$ cat config.mk
export PLATFORM = ihp-sg13g2
export DESIGN_NAME = mm_timer_flat
export DESIGN_NICKNAME = d
export VERILOG_FILES = /design/src/rtl/mm_timer_if.sv /design/src/rtl/mm_timer.sv /design/src/flat_wrapper.sv
export SDC_FILE = /design/constraint.sdc
export NUM_CORES = 1
export LEC_CHECK = 0
export BUFFER_PORTS_ARGS = -buffer_cell sg13g2_buf_4
export CELL_PAD_IN_SITES_DETAIL_PLACEMENT = 1
export CELL_PAD_IN_SITES_GLOBAL_PLACEMENT = 1
export CORE_MARGIN = 30
export CORE_UTILIZATION = 47
export DETAILED_ROUTE_END_ITERATION = 12
export GPL_TIMING_DRIVEN = 0
export PLACE_DENSITY = 0.88
export SLEW_MARGIN = 20
export SYNTH_ARGS = -nofsm -noshare
export SYNTH_HDL_FRONTEND = slang
export SYNTH_SLANG_ARGS = --single-unit
$ cat constraint.sdc
create_clock -name clk -period 1.73 [get_ports clk]
set_clock_uncertainty 0.05 [all_clocks]
set_input_delay 0.0865 -clock clk [delete_from_list [all_inputs] [get_ports clk]]
set_output_delay 0.0865 -clock clk [all_outputs]
set_load 0.02 [all_outputs]
$ cat src/rtl/mm_timer_if.sv
// CPU data-memory bus as seen by the timer: word address, write data, strobes,
// read data back and the level interrupt.
interface mm_timer_if;
   logic [15:0] addr;
   logic [15:0] wdata;
   logic        mm_we;
   logic        mm_re;
   logic [15:0] rdata;
   logic        irq;

   modport master (
      output addr,
      output wdata,
      output mm_we,
      output mm_re,
      input  rdata,
      input  irq
   );

   modport slave (
      input  addr,
      input  wdata,
      input  mm_we,
      input  mm_re,
      output rdata,
      output irq
   );
endinterface

$ cat src/rtl/mm_timer.sv
// Memory-mapped 16-bit timer: prescaled counter with a compare match flag,
// optional auto-reload or one-shot stop, and a level interrupt.
module mm_timer #(
   parameter logic [15:0] BASE_ADDR = 16'hC000
) (
   input  logic      clk,
   input  logic      rst_n,
   mm_timer_if.slave bus
);

   localparam logic [2:0] OffCtrl     = 3'd0;
   localparam logic [2:0] OffPrescale = 3'd1;
   localparam logic [2:0] OffCount    = 3'd2;
   localparam logic [2:0] OffCompare  = 3'd3;
   localparam logic [2:0] OffStatus   = 3'd4;

   if (BASE_ADDR[2:0] != 3'b000) begin : g_bad_base
      $error("mm_timer: BASE_ADDR must be 8-word aligned");
   end

   // CTRL bit positions
   localparam int unsigned BitEn   = 0;
   localparam int unsigned BitAuto = 1;
   localparam int unsigned BitIe   = 2;

   logic [2:0]  ctrl_q,     ctrl_d;
   logic [15:0] prescale_q, prescale_d;
   logic [15:0] count_q,    count_d;
   logic [15:0] compare_q,  compare_d;
   logic        flag_q,     flag_d;
   logic [15:0] pc_q,       pc_d;

   logic        sel;
   logic [2:0]  off;
   logic        wr_ctrl, wr_prescale, wr_count, wr_compare, wr_status;
   logic        tick;
   logic        match;
   logic [15:0] rdata_mux;

   assign sel = (bus.addr[15:3] == BASE_ADDR[15:3]);
   assign off = bus.addr[2:0];

   always_comb begin
      wr_ctrl     = 1'b0;
      wr_prescale = 1'b0;
      wr_count    = 1'b0;
      wr_compare  = 1'b0;
      wr_status   = 1'b0;
      if (sel && bus.mm_we) begin
         case (off)
            OffCtrl:     wr_ctrl     = 1'b1;
            OffPrescale: wr_prescale = 1'b1;
            OffCount:    wr_count    = 1'b1;
            OffCompare:  wr_compare  = 1'b1;
            OffStatus:   wr_status   = 1'b1;
            default:     ;
         endcase
      end
   end

   assign tick  = ctrl_q[BitEn] && (pc_q == prescale_q);
   assign match = tick && (count_q == compare_q);

   // CPU writes are applied last so they override same-cycle timer updates,
   // except the flag, where a match beats a write-1-clear.
   always_comb begin
      ctrl_d     = ctrl_q;
      prescale_d = prescale_q;
      count_d    = count_q;
      compare_d  = compare_q;
      flag_d     = flag_q;
      pc_d       = pc_q;

      if (ctrl_q[BitEn]) begin
         pc_d = tick ? 16'h0000 : pc_q + 16'd1;
      end

      if (tick) begin
         if (match && ctrl_q[BitAuto]) begin
            count_d = 16'h0000;
         end else begin
            count_d = count_q + 16'd1;
         end
         if (match && !ctrl_q[BitAuto]) begin
            ctrl_d[BitEn] = 1'b0;
         end
      end

      if (wr_status && bus.wdata[0]) begin
         flag_d = 1'b0;
      end
      if (match) begin
         flag_d = 1'b1;
      end

      if (wr_ctrl) begin
         ctrl_d = bus.wdata[2:0];
         pc_d   = 16'h0000;
      end
      if (wr_prescale) begin
         prescale_d = bus.wdata;
         pc_d       = 16'h0000;
      end
      if (wr_count) begin
         count_d = bus.wdata;
      end
      if (wr_compare) begin
         compare_d = bus.wdata;
      end
   end

   always_ff @(posedge clk or negedge rst_n) begin
      if (!rst_n) begin
         ctrl_q     <= 3'b000;
         prescale_q <= 16'h0000;
         count_q    <= 16'h0000;
         compare_q  <= 16'hFFFF;
         flag_q     <= 1'b0;
         pc_q       <= 16'h0000;
      end else begin
         ctrl_q     <= ctrl_d;
         prescale_q <= prescale_d;
         count_q    <= count_d;
         compare_q  <= compare_d;
         flag_q     <= flag_d;
         pc_q       <= pc_d;
      end
   end

   always_comb begin
      rdata_mux = 16'h0000;
      if (sel && bus.mm_re) begin
         case (off)
            OffCtrl:     rdata_mux = {13'd0, ctrl_q};
            OffPrescale: rdata_mux = prescale_q;
            OffCount:    rdata_mux = count_q;
            OffCompare:  rdata_mux = compare_q;
            OffStatus:   rdata_mux = {15'd0, flag_q};
            default:     rdata_mux = 16'h0000;
         endcase
      end
   end

   assign bus.rdata = rdata_mux;
   assign bus.irq   = flag_q & ctrl_q[BitIe];

endmodule

$ cat src/flat_wrapper.sv
// flat-port wrapper written by rule: the top's interface ports become plain ports
module mm_timer_flat 
#(
   parameter logic [15:0] BASE_ADDR = 16'hC000
)
  (clk, rst_n, bus_addr, bus_wdata, bus_mm_we, bus_mm_re, bus_rdata, bus_irq);
  mm_timer_if bus_i ();
  input  logic clk;
  input  logic rst_n;
  input wire logic [$bits(bus_i.addr)-1:0] bus_addr;
  input wire logic [$bits(bus_i.wdata)-1:0] bus_wdata;
  input wire logic [$bits(bus_i.mm_we)-1:0] bus_mm_we;
  input wire logic [$bits(bus_i.mm_re)-1:0] bus_mm_re;
  output wire logic [$bits(bus_i.rdata)-1:0] bus_rdata;
  output wire logic [$bits(bus_i.irq)-1:0] bus_irq;
  assign bus_i.addr = bus_addr;
  assign bus_i.wdata = bus_wdata;
  assign bus_i.mm_we = bus_mm_we;
  assign bus_i.mm_re = bus_mm_re;
  assign bus_rdata = bus_i.rdata;
  assign bus_irq = bus_i.irq;
  mm_timer #(.BASE_ADDR(BASE_ADDR)) u_core (.clk(clk), .rst_n(rst_n), .bus(bus_i));
endmodule
==> results of run 1 <==
[registers in the layout (all words and copies together), names as in the netlist]
name / flops
u_core.flag_q: 1
u_core.compare_q: 16
u_core.pc_q: 16
u_core.prescale_q: 16
u_core.ctrl_q: 3
u_core.count_q: 16
[cells by family after synthesis]
family	after synthesis	synth area share [%]
xor+xnor	58	10.8
buf+inv	75	8.68
flops	68	42.6
compound gates	79	9.92
mux	28	7.01
simple gates	179	21.0
[critical path, stage by stage, from the launching register on]
cell	delay [ns]
dfrbpq_1	0.24
xnor2_1	0.12
nand4_1	0.18
or3_1	0.18
buf_4	0.10
buf_8	0.08
buf_1	0.17
nor4_1	0.21
xnor2_1	0.14
o21ai_1	0.07
[worst max path at each step]
stage                                           from                             end  slack, ns  cells after the start
detailed placement                      bus_addr[14]   u_core.count_q[4]$_DFFE_PN0P_      -0.08                      9
floorplan                 u_core.pc_q[0]$_DFFE_PN0P_  u_core.count_q[12]$_DFFE_PN0P_       0.37                      8
finish              u_core.prescale_q[7]$_DFFE_PN0P_  u_core.count_q[11]$_DFFE_PN0P_       0.05                      9
CTS                       u_core.pc_q[0]$_DFFE_PN0P_  u_core.count_q[13]$_DFFE_PN0P_       0.03                      9
global route        u_core.prescale_q[7]$_DFFE_PN0P_  u_core.count_q[11]$_DFFE_PN0P_      -0.06                      9
global placement                        bus_addr[14]                   bus_rdata[14]       0.19                     10
[final cells by class]
class | count | area [um^2] | share of cell area [%]
plain buffers | 40 | 495 | 5.12
clock buffers | 17 | 392 | 4.05
clock inverters | 12 | 65.3 | 0.675
inverters | 35 | 191 | 1.97
multi-input cells | 344 | 3840 | 39.7
flip-flops and latches | 68 | 3330 | 34.4
repair buffers | 112 | 1360 | 14.0
[cell usage in the layout, fill, tap and decap left out, types with 3 or more instances in the layout]
| cell type | n |
|---|---|
| nor4_1 | 12 |
| mux2_1 | 26 |
| nand3_1 | 6 |
| nor2b_1 | 11 |
| nand3b_1 | 3 |
| a22oi_1 | 21 |
| buf_8 | 24 |
| nand2b_1 | 3 |
| a221oi_1 | 4 |
| buf_2 | 24 |
| nor4_2 | 4 |
| and3_1 | 4 |
| buf_1 | 45 |
| and2_1 | 7 |
| or4_1 | 4 |
| or2_1 | 7 |
| o21ai_1 | 51 |
| inv_1 | 47 |
| xor2_1 | 27 |
| dlygate4sd3_1 | 16 |
| and4_1 | 4 |
| nand2_1 | 43 |
| nand4_1 | 18 |
| buf_4 | 60 |
| nor3_1 | 8 |
| a21oi_1 | 3 |
| nor2_1 | 38 |
| dfrbpq_1 | 68 |
| xnor2_1 | 31 |
[repair_timing]
item                                    CTS  global route
hold buffers                             16             0
resized for setup                         4             8
endpoints found under the setup margin   21            16
hold endpoints to repair                 52             0
setup buffers                             5             8
gates cloned                              0             0
pin swaps                                 4             8
[routing by layer]
metal	global-route usage (%)	vias to the layer above	wire length, um
Metal5	0	-	97
Metal4	0.974	13	1870
Metal3	11.3	224	8610
Metal2	23.0	2147	12300
Metal1	-	1998	-
[Yosys cell counts (all sizes together)]
library cell and instances:
a22oi 21, nand4 18, and3 4, nand3 6, xnor2 31, inv 35
a21oi 3, and2 7, buf 40, nand2 45, or2 7, mux4 2
xor2 27, mux2 26, nand3b 3, or4 4, o21ai 51, or3 2
nor4 16, nand2b 3, and4 4, a221oi 4, nor3 10, nor2b 11
nor2 39, dfrbpq 68
[where the power goes]
group          switching, mW  internal [mW]  total, mW
Clock                  0.503          0.719       1.22
Sequential            0.0838           2.29       2.37
Combinational          0.526          0.483       1.01
==> run metrics, run 1 <==
Final Setup Violations=0; I/O pins=53; H-tree Lvls=4; max-fanout violation count=1; Pwr Total=between 4 and 5 mW; R2R cell count=9; Initial Util=between 40 and 50%; PwrDens=approximately 480 nW/um^2; Worst Path Arrival=roughly 1.9 ns; Pleak=between 400 and 500 nW; FF-to-FF setup slack=between 0.05 and 0.06 ns; n_taps=0; final worst setup slack=between 0.05 and 0.06 ns; die width=189 um; residual DRC count=0; root buffer cell=buf_4; Worst Path Required=around 1.9 ns; WL/cell=36.5 um; All-Layer GR Usage=under 10%; nets=approximately 650; Tcrit/Tclk final=a little over nine tenths; initial antenna violation count=0; share of layout cells above drive strength 1=between 10% and 20%; Synth Net Count=roughly 520; DR iter-0 viols=277; failing checks=fanout limit; DP Cell Count=between 500 and 600; DP HPWL=between 15000 and 20000 um; register area share after synthesis=42.6%; number of global-route vias before repair=4355; CTS tree=done; DP Area=about 8800 um^2; # port buffers=about 50; status=finished with violations; Gate Count Post-Synth=slightly below 500; Core Util, Final=between 50% and 60%; FMAX=around 600 MHz; Final min period=about 1.7 ns; P&R area growth vs syn=23.7%; num rows=34; number of vias per cell=roughly 7; DRT Wirelength=around 23000 um; clock net sink count=68; Routability Congestion=0.487; pre-CTS setup slack=-0.0778 ns; Worst Hold Margin=0.0312 ns; core area=between 15000 and 20000 um^2; # diodes=0; design area=just under 10000 um^2; Die Y=about 190 um; Yosys Warn Count=1; Setup Total Neg Slack=0 ns; CTS buffer count=17; top cells by area, synth=dfrbpq_1 43%, mux2_1 6.0%, o21ai_1 5.9%, xnor2_1 5.8%, xor2_1 5.0%; non-filler cells, final=roughly 630; cell accounting for the most synthesized area=dfrbpq_1; Worst-Skew Late Latency=between 0.3 and 0.4 ns; crit path max fanout=8; Reg2Reg Launch Point=u_core.prescale_q[7]$_DFFE_PN0P_; Synth Register Bits=68; Worst-path clk slew=0.04 ns; Yosys top cell area share=a little over two fifths; syn avg cell area=16.1 um^2; first-pass GRT wire length=roughly 34000 um; fill count=~1100; largest net degree at the start of global routing=17; Slew @ Worst Pin=between 0.2 and 0.3 ns; Critical Path Sink Type=flop; TritonRoute pass-1 iters=4; GRT overflow=0; startpoint type of the worst setup path=flop; hold crit path type=in -> async; die area=35700 um^2; Cell variety after synth=33; routed vias=around 4400; max_cap viols=0; Relative slew margins=about nine tenths; Fin. Hold Viols=0; Slew Limit Fails=0; critical path class=reg -> reg; worst ir drop on vdd=4.34 mV; end of the worst register-to-register path=u_core.count_q[11]$_DFFE_PN0P_; largest buffer count on any clock path=2; Final ANT Viol Nets=0; Synth Cell Area=7820 um^2
Power figures use the tool's default switching activity.
==> inputs of run 2 (changes only) <==
--- a/config.mk
+++ b/config.mk
@@ -12,6 +12,7 @@
 export CORE_UTILIZATION = 47
 export DETAILED_ROUTE_END_ITERATION = 12
 export GPL_TIMING_DRIVEN = 0
+export HOLD_SLACK_MARGIN = 0.1
 export PLACE_DENSITY = 0.88
 export SLEW_MARGIN = 20
 export SYNTH_ARGS = -nofsm -noshare
==> run 2 against run 1 <==
Net effect: the flow still finishes with violations (fanout limit); fmax barely moved; sequential share of layout area decreased by 0.25 points; non-clock buffer count grew 5; total power down 0.44%; flip-flop and latch count is the same; sequential power about the same; final cell count grew 0.80%; worst setup slack lost 0.0016 ns; via count decreased by 1.3%; clock-buffer cell count unchanged; hold slack gained 0.11 ns; wire length is 1.4% lower; critical endpoint unchanged; largest cell class unchanged.
==> run metrics, run 2 (synthesized netlist as in run 1, its figures left out) <==
Pleak=415 nW (-0.52%); most frequent cells in the layout=68 x dfrbpq_1, 59 x buf_4, 51 x o21ai_1, 47 x inv_1, 46 x buf_1; final worst setup slack=0.0497 ns (-0.00159 ns); GRT overflow=0 (unchanged); Routability Congestion=0.487 (unchanged); initial antenna violation count=0 (unchanged); DP Area=8790 um^2 (unchanged); Min-Delay Endpoint=u_core.prescale_q[11]$_DFFE_PN0P_; Critical Path Sink Type=flop; Final ANT Viol Nets=0 (unchanged); Slew @ Worst Pin=0.301 ns (+0.00639 ns); Final Setup Violations=0 (unchanged); Die Y=189 um (unchanged); end of the worst register-to-register path=u_core.count_q[11]$_DFFE_PN0P_; min-delay src=bus_addr[0]; core area=16500 um^2 (unchanged); FMAX=595 MHz (about the same); DP HPWL=16200 um (unchanged); num rows=34 (unchanged); DRT Wirelength=22600 um (-1.4%); worst ir drop on vdd=5.49 mV (+27%); n_taps=0 (unchanged); die width=189 um (unchanged); H-tree Lvls=4 (unchanged); Worst Path Required=1.90 ns (about the same); # diodes=0 (unchanged); share of layout cells above drive strength 1=18.8% (+0.17 points); Worst Path Arrival=1.85 ns (about the same); clock net sink count=68 (unchanged); startpoint type of the worst setup path=flop; most common cell after layout, fill and taps aside=dfrbpq_1; FF-to-FF setup slack=0.05 ns (about the same); DR iter-0 viols=266 (-4.0%); hold crit path type=in -> reg; pre-CTS setup slack=-0.0778 ns (unchanged); P&R area growth vs syn=24.6%; WL/cell=35.7 um (-2.2%); Slew Limit Fails=0 (unchanged); Fin. Hold Viols=0 (unchanged); first-pass GRT wire length=33600 um (-0.49%); crit path max fanout=8 (unchanged); Pwr Total=4.58 mW (-0.44%); failing checks=fanout limit; max-fanout violation count=1 (unchanged); PwrDens=470 nW/um^2 (-1.2%); die area=35700 um^2 (unchanged); max_cap viols=0 (unchanged); CTS tree=done; status=finished with violations; I/O pins=53 (unchanged); residual DRC count=0 (unchanged); largest buffer count on any clock path=2 (unchanged); Reg2Reg Launch Point=u_core.prescale_q[1]$_DFFE_PN0P_; R2R cell count=9 (unchanged); TritonRoute pass-1 iters=4 (unchanged); nets=659 (+0.76%); hold depth=4; # port buffers=51 (unchanged); Worst-path clk slew=0.03 ns (about the same); Setup Total Neg Slack=0 ns (unchanged); critical path class=reg -> reg; root buffer cell=buf_4; Worst-Skew Late Latency=0.34 ns (about the same); CTS buffer count=17 (unchanged); Initial Util=47.3% (unchanged); largest net degree at the start of global routing=17 (unchanged); All-Layer GR Usage=8.40% (-0.057 points); design area=9750 um^2 (+0.73%); number of vias per cell=6.83 (-2.1%); Tcrit/Tclk final=97.1% (about the same); number of global-route vias before repair=4370 (+0.34%); routed vias=4326 (-1.3%); Final min period=1.68 ns (+0.00159 ns); Relative slew margins=88.0% (-0.25 points)
## run 2: cell types whose count changed in the layout (fill, tap and decap cells not counted), sizes merged
cell,before,now
buf,153,155
dlygate4sd3,16,19
## run 2: stage by stage
step           hold slack, ns  instances  util [%]
2_1_floorplan           0.118        487         -
3_5_place_dp            0.203        570      53.2
5_1_grt                 0.136        633      58.9
3_3_place_gp            0.200        538      51.8
6_report                0.143        633      58.9
4_1_cts                 0.121        623      58.2
## run 2: layout make-up
class / instances / area, um^2
plain buffers: 40 / 497
multi-input cells: 344 / 3860
inverters: 35 / 191
flip-flops and latches: 68 / 3330
fillers: 1105 / 6790
clock buffers: 17 / 392
clock inverters: 12 / 65.3
repair buffers: 117 / 1410
## run 2: critical path, cell delays in order, from the launching register on
cell and delay (ns):
dfrbpq_1 0.23, xnor2_1 0.14, nand4_1 0.17, or3_1 0.19
buf_4 0.10, buf_8 0.08, buf_1 0.16, nor4_1 0.22
xnor2_1 0.14, o21ai_1 0.07
## run 2: worst max path at each step
| stage | from | end | slack, ns |
|---|---|---|---|
| floorplan | u_core.pc_q[0]$_DFFE_PN0P_ | u_core.count_q[12]$_DFFE_PN0P_ | 0.37 |
| global placement | bus_addr[14] | bus_rdata[14] | 0.19 |
| detailed placement | bus_addr[14] | u_core.count_q[4]$_DFFE_PN0P_ | -0.08 |
| CTS | u_core.pc_q[0]$_DFFE_PN0P_ | u_core.count_q[13]$_DFFE_PN0P_ | 0.03 |
| global route | u_core.pc_q[0]$_DFFE_PN0P_ | u_core.pc_q[12]$_DFFE_PN0P_ | -0.05 |
| finish | u_core.prescale_q[1]$_DFFE_PN0P_ | u_core.count_q[11]$_DFFE_PN0P_ | 0.05 |
## run 2: per-layer routing
layer / global-route usage (%) / vias up / routed length [um]
Metal5: 0 / - / 13
Metal4: 0.691 / 3 / 1700
Metal3: 11.5 / 213 / 8510
Metal2: 22.8 / 2108 / 12300
Metal1: - / 2002 / -
## run 2: timing repair
item,4_1_cts,5_1_grt
pin swaps,4,9
gates resized for setup,4,11
endpoints found under the setup margin,21,22
hold endpoints to repair,55,0
hold buffers,19,0
setup buffers,5,10
## run 2: power by group
group	switching (mW)	total (mW)	internal, mW
combinational	0.519	0.995	0.475
sequential	0.0827	2.37	2.29
clock	0.498	1.22	0.718
total	1.10	4.58	3.48
==> inputs of run 3 (changes only) <==
--- a/config.mk
+++ b/config.mk
@@ -9,11 +9,12 @@
 export CELL_PAD_IN_SITES_DETAIL_PLACEMENT = 1
 export CELL_PAD_IN_SITES_GLOBAL_PLACEMENT = 1
 export CORE_MARGIN = 30
-export CORE_UTILIZATION = 47
+export CORE_UTILIZATION = 48
+export CTS_BUF_LIST = sg13g2_buf_2 sg13g2_buf_4 sg13g2_buf_8
 export DETAILED_ROUTE_END_ITERATION = 12
 export GPL_TIMING_DRIVEN = 0
 export HOLD_SLACK_MARGIN = 0.1
-export PLACE_DENSITY = 0.88
+export PLACE_DENSITY = 0.9
 export SLEW_MARGIN = 20
 export SYNTH_ARGS = -nofsm -noshare
 export SYNTH_HDL_FRONTEND = slang
==> run 3 against run 2 <==
Net effect: the run still ends with fanout limit unresolved; non-clock buffer count up 2; via count up 4.7%; utilization up 2.8 points; clock power about the same; global-route usage up 0.26 points; register-to-register slack about the same; total power up 1.4%; combinational power up 7%; fmax down 0.73%; wire length up 4.2%; worst setup slack worse by 0.012 ns; highest routed layer unchanged.
==> run metrics, run 3 (synthesized netlist as in run 1, its figures left out) <==
Pleak=375 nW (-9.7%); Setup Total Neg Slack=0 ns (unchanged); clock net sink count=68 (unchanged); first-pass GRT wire length=34100 um (+1.3%); FMAX=591 MHz (-0.73%); Slew Limit Fails=0 (unchanged); Worst-Skew Late Latency=0.34 ns (about the same); max-fanout violation count=1 (unchanged); number of vias per cell=7.14 (+4.4%); CTS tree=done; die area=35200 um^2 (-1.4%); CTS buffer count=17 (unchanged); All-Layer GR Usage=8.66% (+0.26 points); GRT overflow=0 (unchanged); residual DRC count=0 (unchanged); nets=661 (+0.30%); FF-to-FF setup slack=0.04 ns (about the same); fill count=1047 (-5.2%); n_taps=0 (unchanged); failing checks=fanout limit; critical path class=reg -> reg; DP HPWL=16400 um (+1.1%); status=finished with violations; core area=15900 um^2 (-4.0%); WL/cell=37.0 um (+3.9%); Final ANT Viol Nets=0 (unchanged); num rows=33 (-2.9%); hold crit path type=in -> reg; largest net degree at the start of global routing=17 (unchanged); max_cap viols=0 (unchanged); Final min period=1.69 ns (+0.0123 ns); most common cell after layout, fill and taps aside=dfrbpq_1; root buffer cell=buf_4; Die Y=188 um (-0.71%); Routability Congestion=0.483 (-0.76%); Initial Util=49.3% (+2.0 points); TritonRoute pass-1 iters=4 (unchanged); worst ir drop on vdd=5.03 mV (-8.5%); number of global-route vias before repair=4321 (-1.1%); Tcrit/Tclk final=97.8% (+0.71 points); Worst Path Required=1.90 ns (about the same); Critical Path Sink Type=flop; largest buffer count on any clock path=2 (unchanged); routed vias=4531 (+4.7%); Worst-path clk slew=0.03 ns (about the same); # diodes=0 (unchanged); P&R area growth vs syn=25.3%; Slew @ Worst Pin=0.306 ns (+0.00548 ns); initial antenna violation count=0 (unchanged); I/O pins=53 (unchanged); Pwr Total=4.65 mW (+1.4%); # port buffers=51 (unchanged); Final Setup Violations=0 (unchanged); PwrDens=474 nW/um^2 (+0.85%); DRT Wirelength=23500 um (+4.2%); startpoint type of the worst setup path=flop; H-tree Lvls=4 (unchanged); crit path max fanout=8 (unchanged); Fin. Hold Viols=0 (unchanged); Worst Path Arrival=1.86 ns (about the same); die width=188 um (-0.71%); most frequent cells in the layout=67 x dfrbpq_1, 61 x buf_4, 51 x o21ai_1, 47 x inv_1, 46 x buf_1; Worst Hold Margin=0.119 ns (-0.0244 ns); share of layout cells above drive strength 1=19.2% (+0.41 points); Relative slew margins=87.8% (-0.22 points); DR iter-0 viols=352 (+32%)
run 3: per-layer routing:
layer	vias up	part of all wire, %	wire length (um)	track usage, %
Metal1	2010	-	-	-
Metal2	2242	54	12700	24.0
Metal3	275	37	8820	11.5
Metal4	4	8.6	2030	0.608
Metal5	-	0.064	15	0
run 3: path summary, 6_finish.rpt:
kind / end / startpoint / depth (start not counted)
worst max-delay path: u_core.count_q[14]$_DFFE_PN0P_ / u_core.count_q[0]$_DFFE_PN0P_ / 11
worst min-delay path: u_core.ctrl_q[0]$_DFFE_PN0P_ / bus_addr[0] / 4
worst max register to register: u_core.count_q[14]$_DFFE_PN0P_ / u_core.count_q[0]$_DFFE_PN0P_ / 11
worst min register to register: u_core.compare_q[9]$_DFFE_PN1P_ / u_core.compare_q[9]$_DFFE_PN1P_ / 2
max in group asynchronous: u_core.pc_q[2]$_DFFE_PN0P_ / rst_n / 5
min in group asynchronous: u_core.count_q[4]$_DFFE_PN0P_ / rst_n / 3
run 3: layout make-up:
type                       instances  area, um^2  area share (%)
multi-input combinational        344        3860            39.4
sequential                        68        3330            34.0
timing repair buffer             119        1470            15.0
buffer                            40         495            5.05
clock buffer                      17         392            4.00
inverter                          35         191            1.94
clock inverter                    12        65.3           0.666
run 3: per-stage QoR:
stage / instances / util, % / setup slack [ns] / cell area, um^2
6_report: 635 / 61.8 / 0.0374 / 9800
5_1_grt: 635 / 61.8 / -0.0421 / 9800
4_1_cts: 624 / 60.7 / 0.00277 / 9630
3_5_place_dp: 570 / 55.4 / -0.0962 / 8790
3_3_place_gp: 538 / 54.0 / 0.212 / 8560
2_1_floorplan: 487 / - / 0.373 / 7820
run 3: critical path, cell delays in order, from the launching register on:
cell and delay [ns]:
dfrbpq_1 0.19, buf_8 0.07, buf_2 0.13, nand3_1 0.10
buf_4 0.11, nor2_1 0.12, nand4_1 0.13, buf_4 0.12
buf_1 0.07, nor4_1 0.21, xnor2_1 0.18, o21ai_1 0.09
run 3: power breakdown:
group / switching [mW] / internal [mW]
clock: 0.500 / 0.719
sequential: 0.0836 / 2.29
combinational: 0.559 / 0.498
total: 1.14 / 3.50
run 3: what timing repair did:
action	in CTS	in global routing
endpoints found under the hold margin	56	0
setup buffers	5	11
resized for setup	4	16
pin swaps	4	5
cloned	0	0
hold buffers	20	0
setup endpoints to repair	16	35
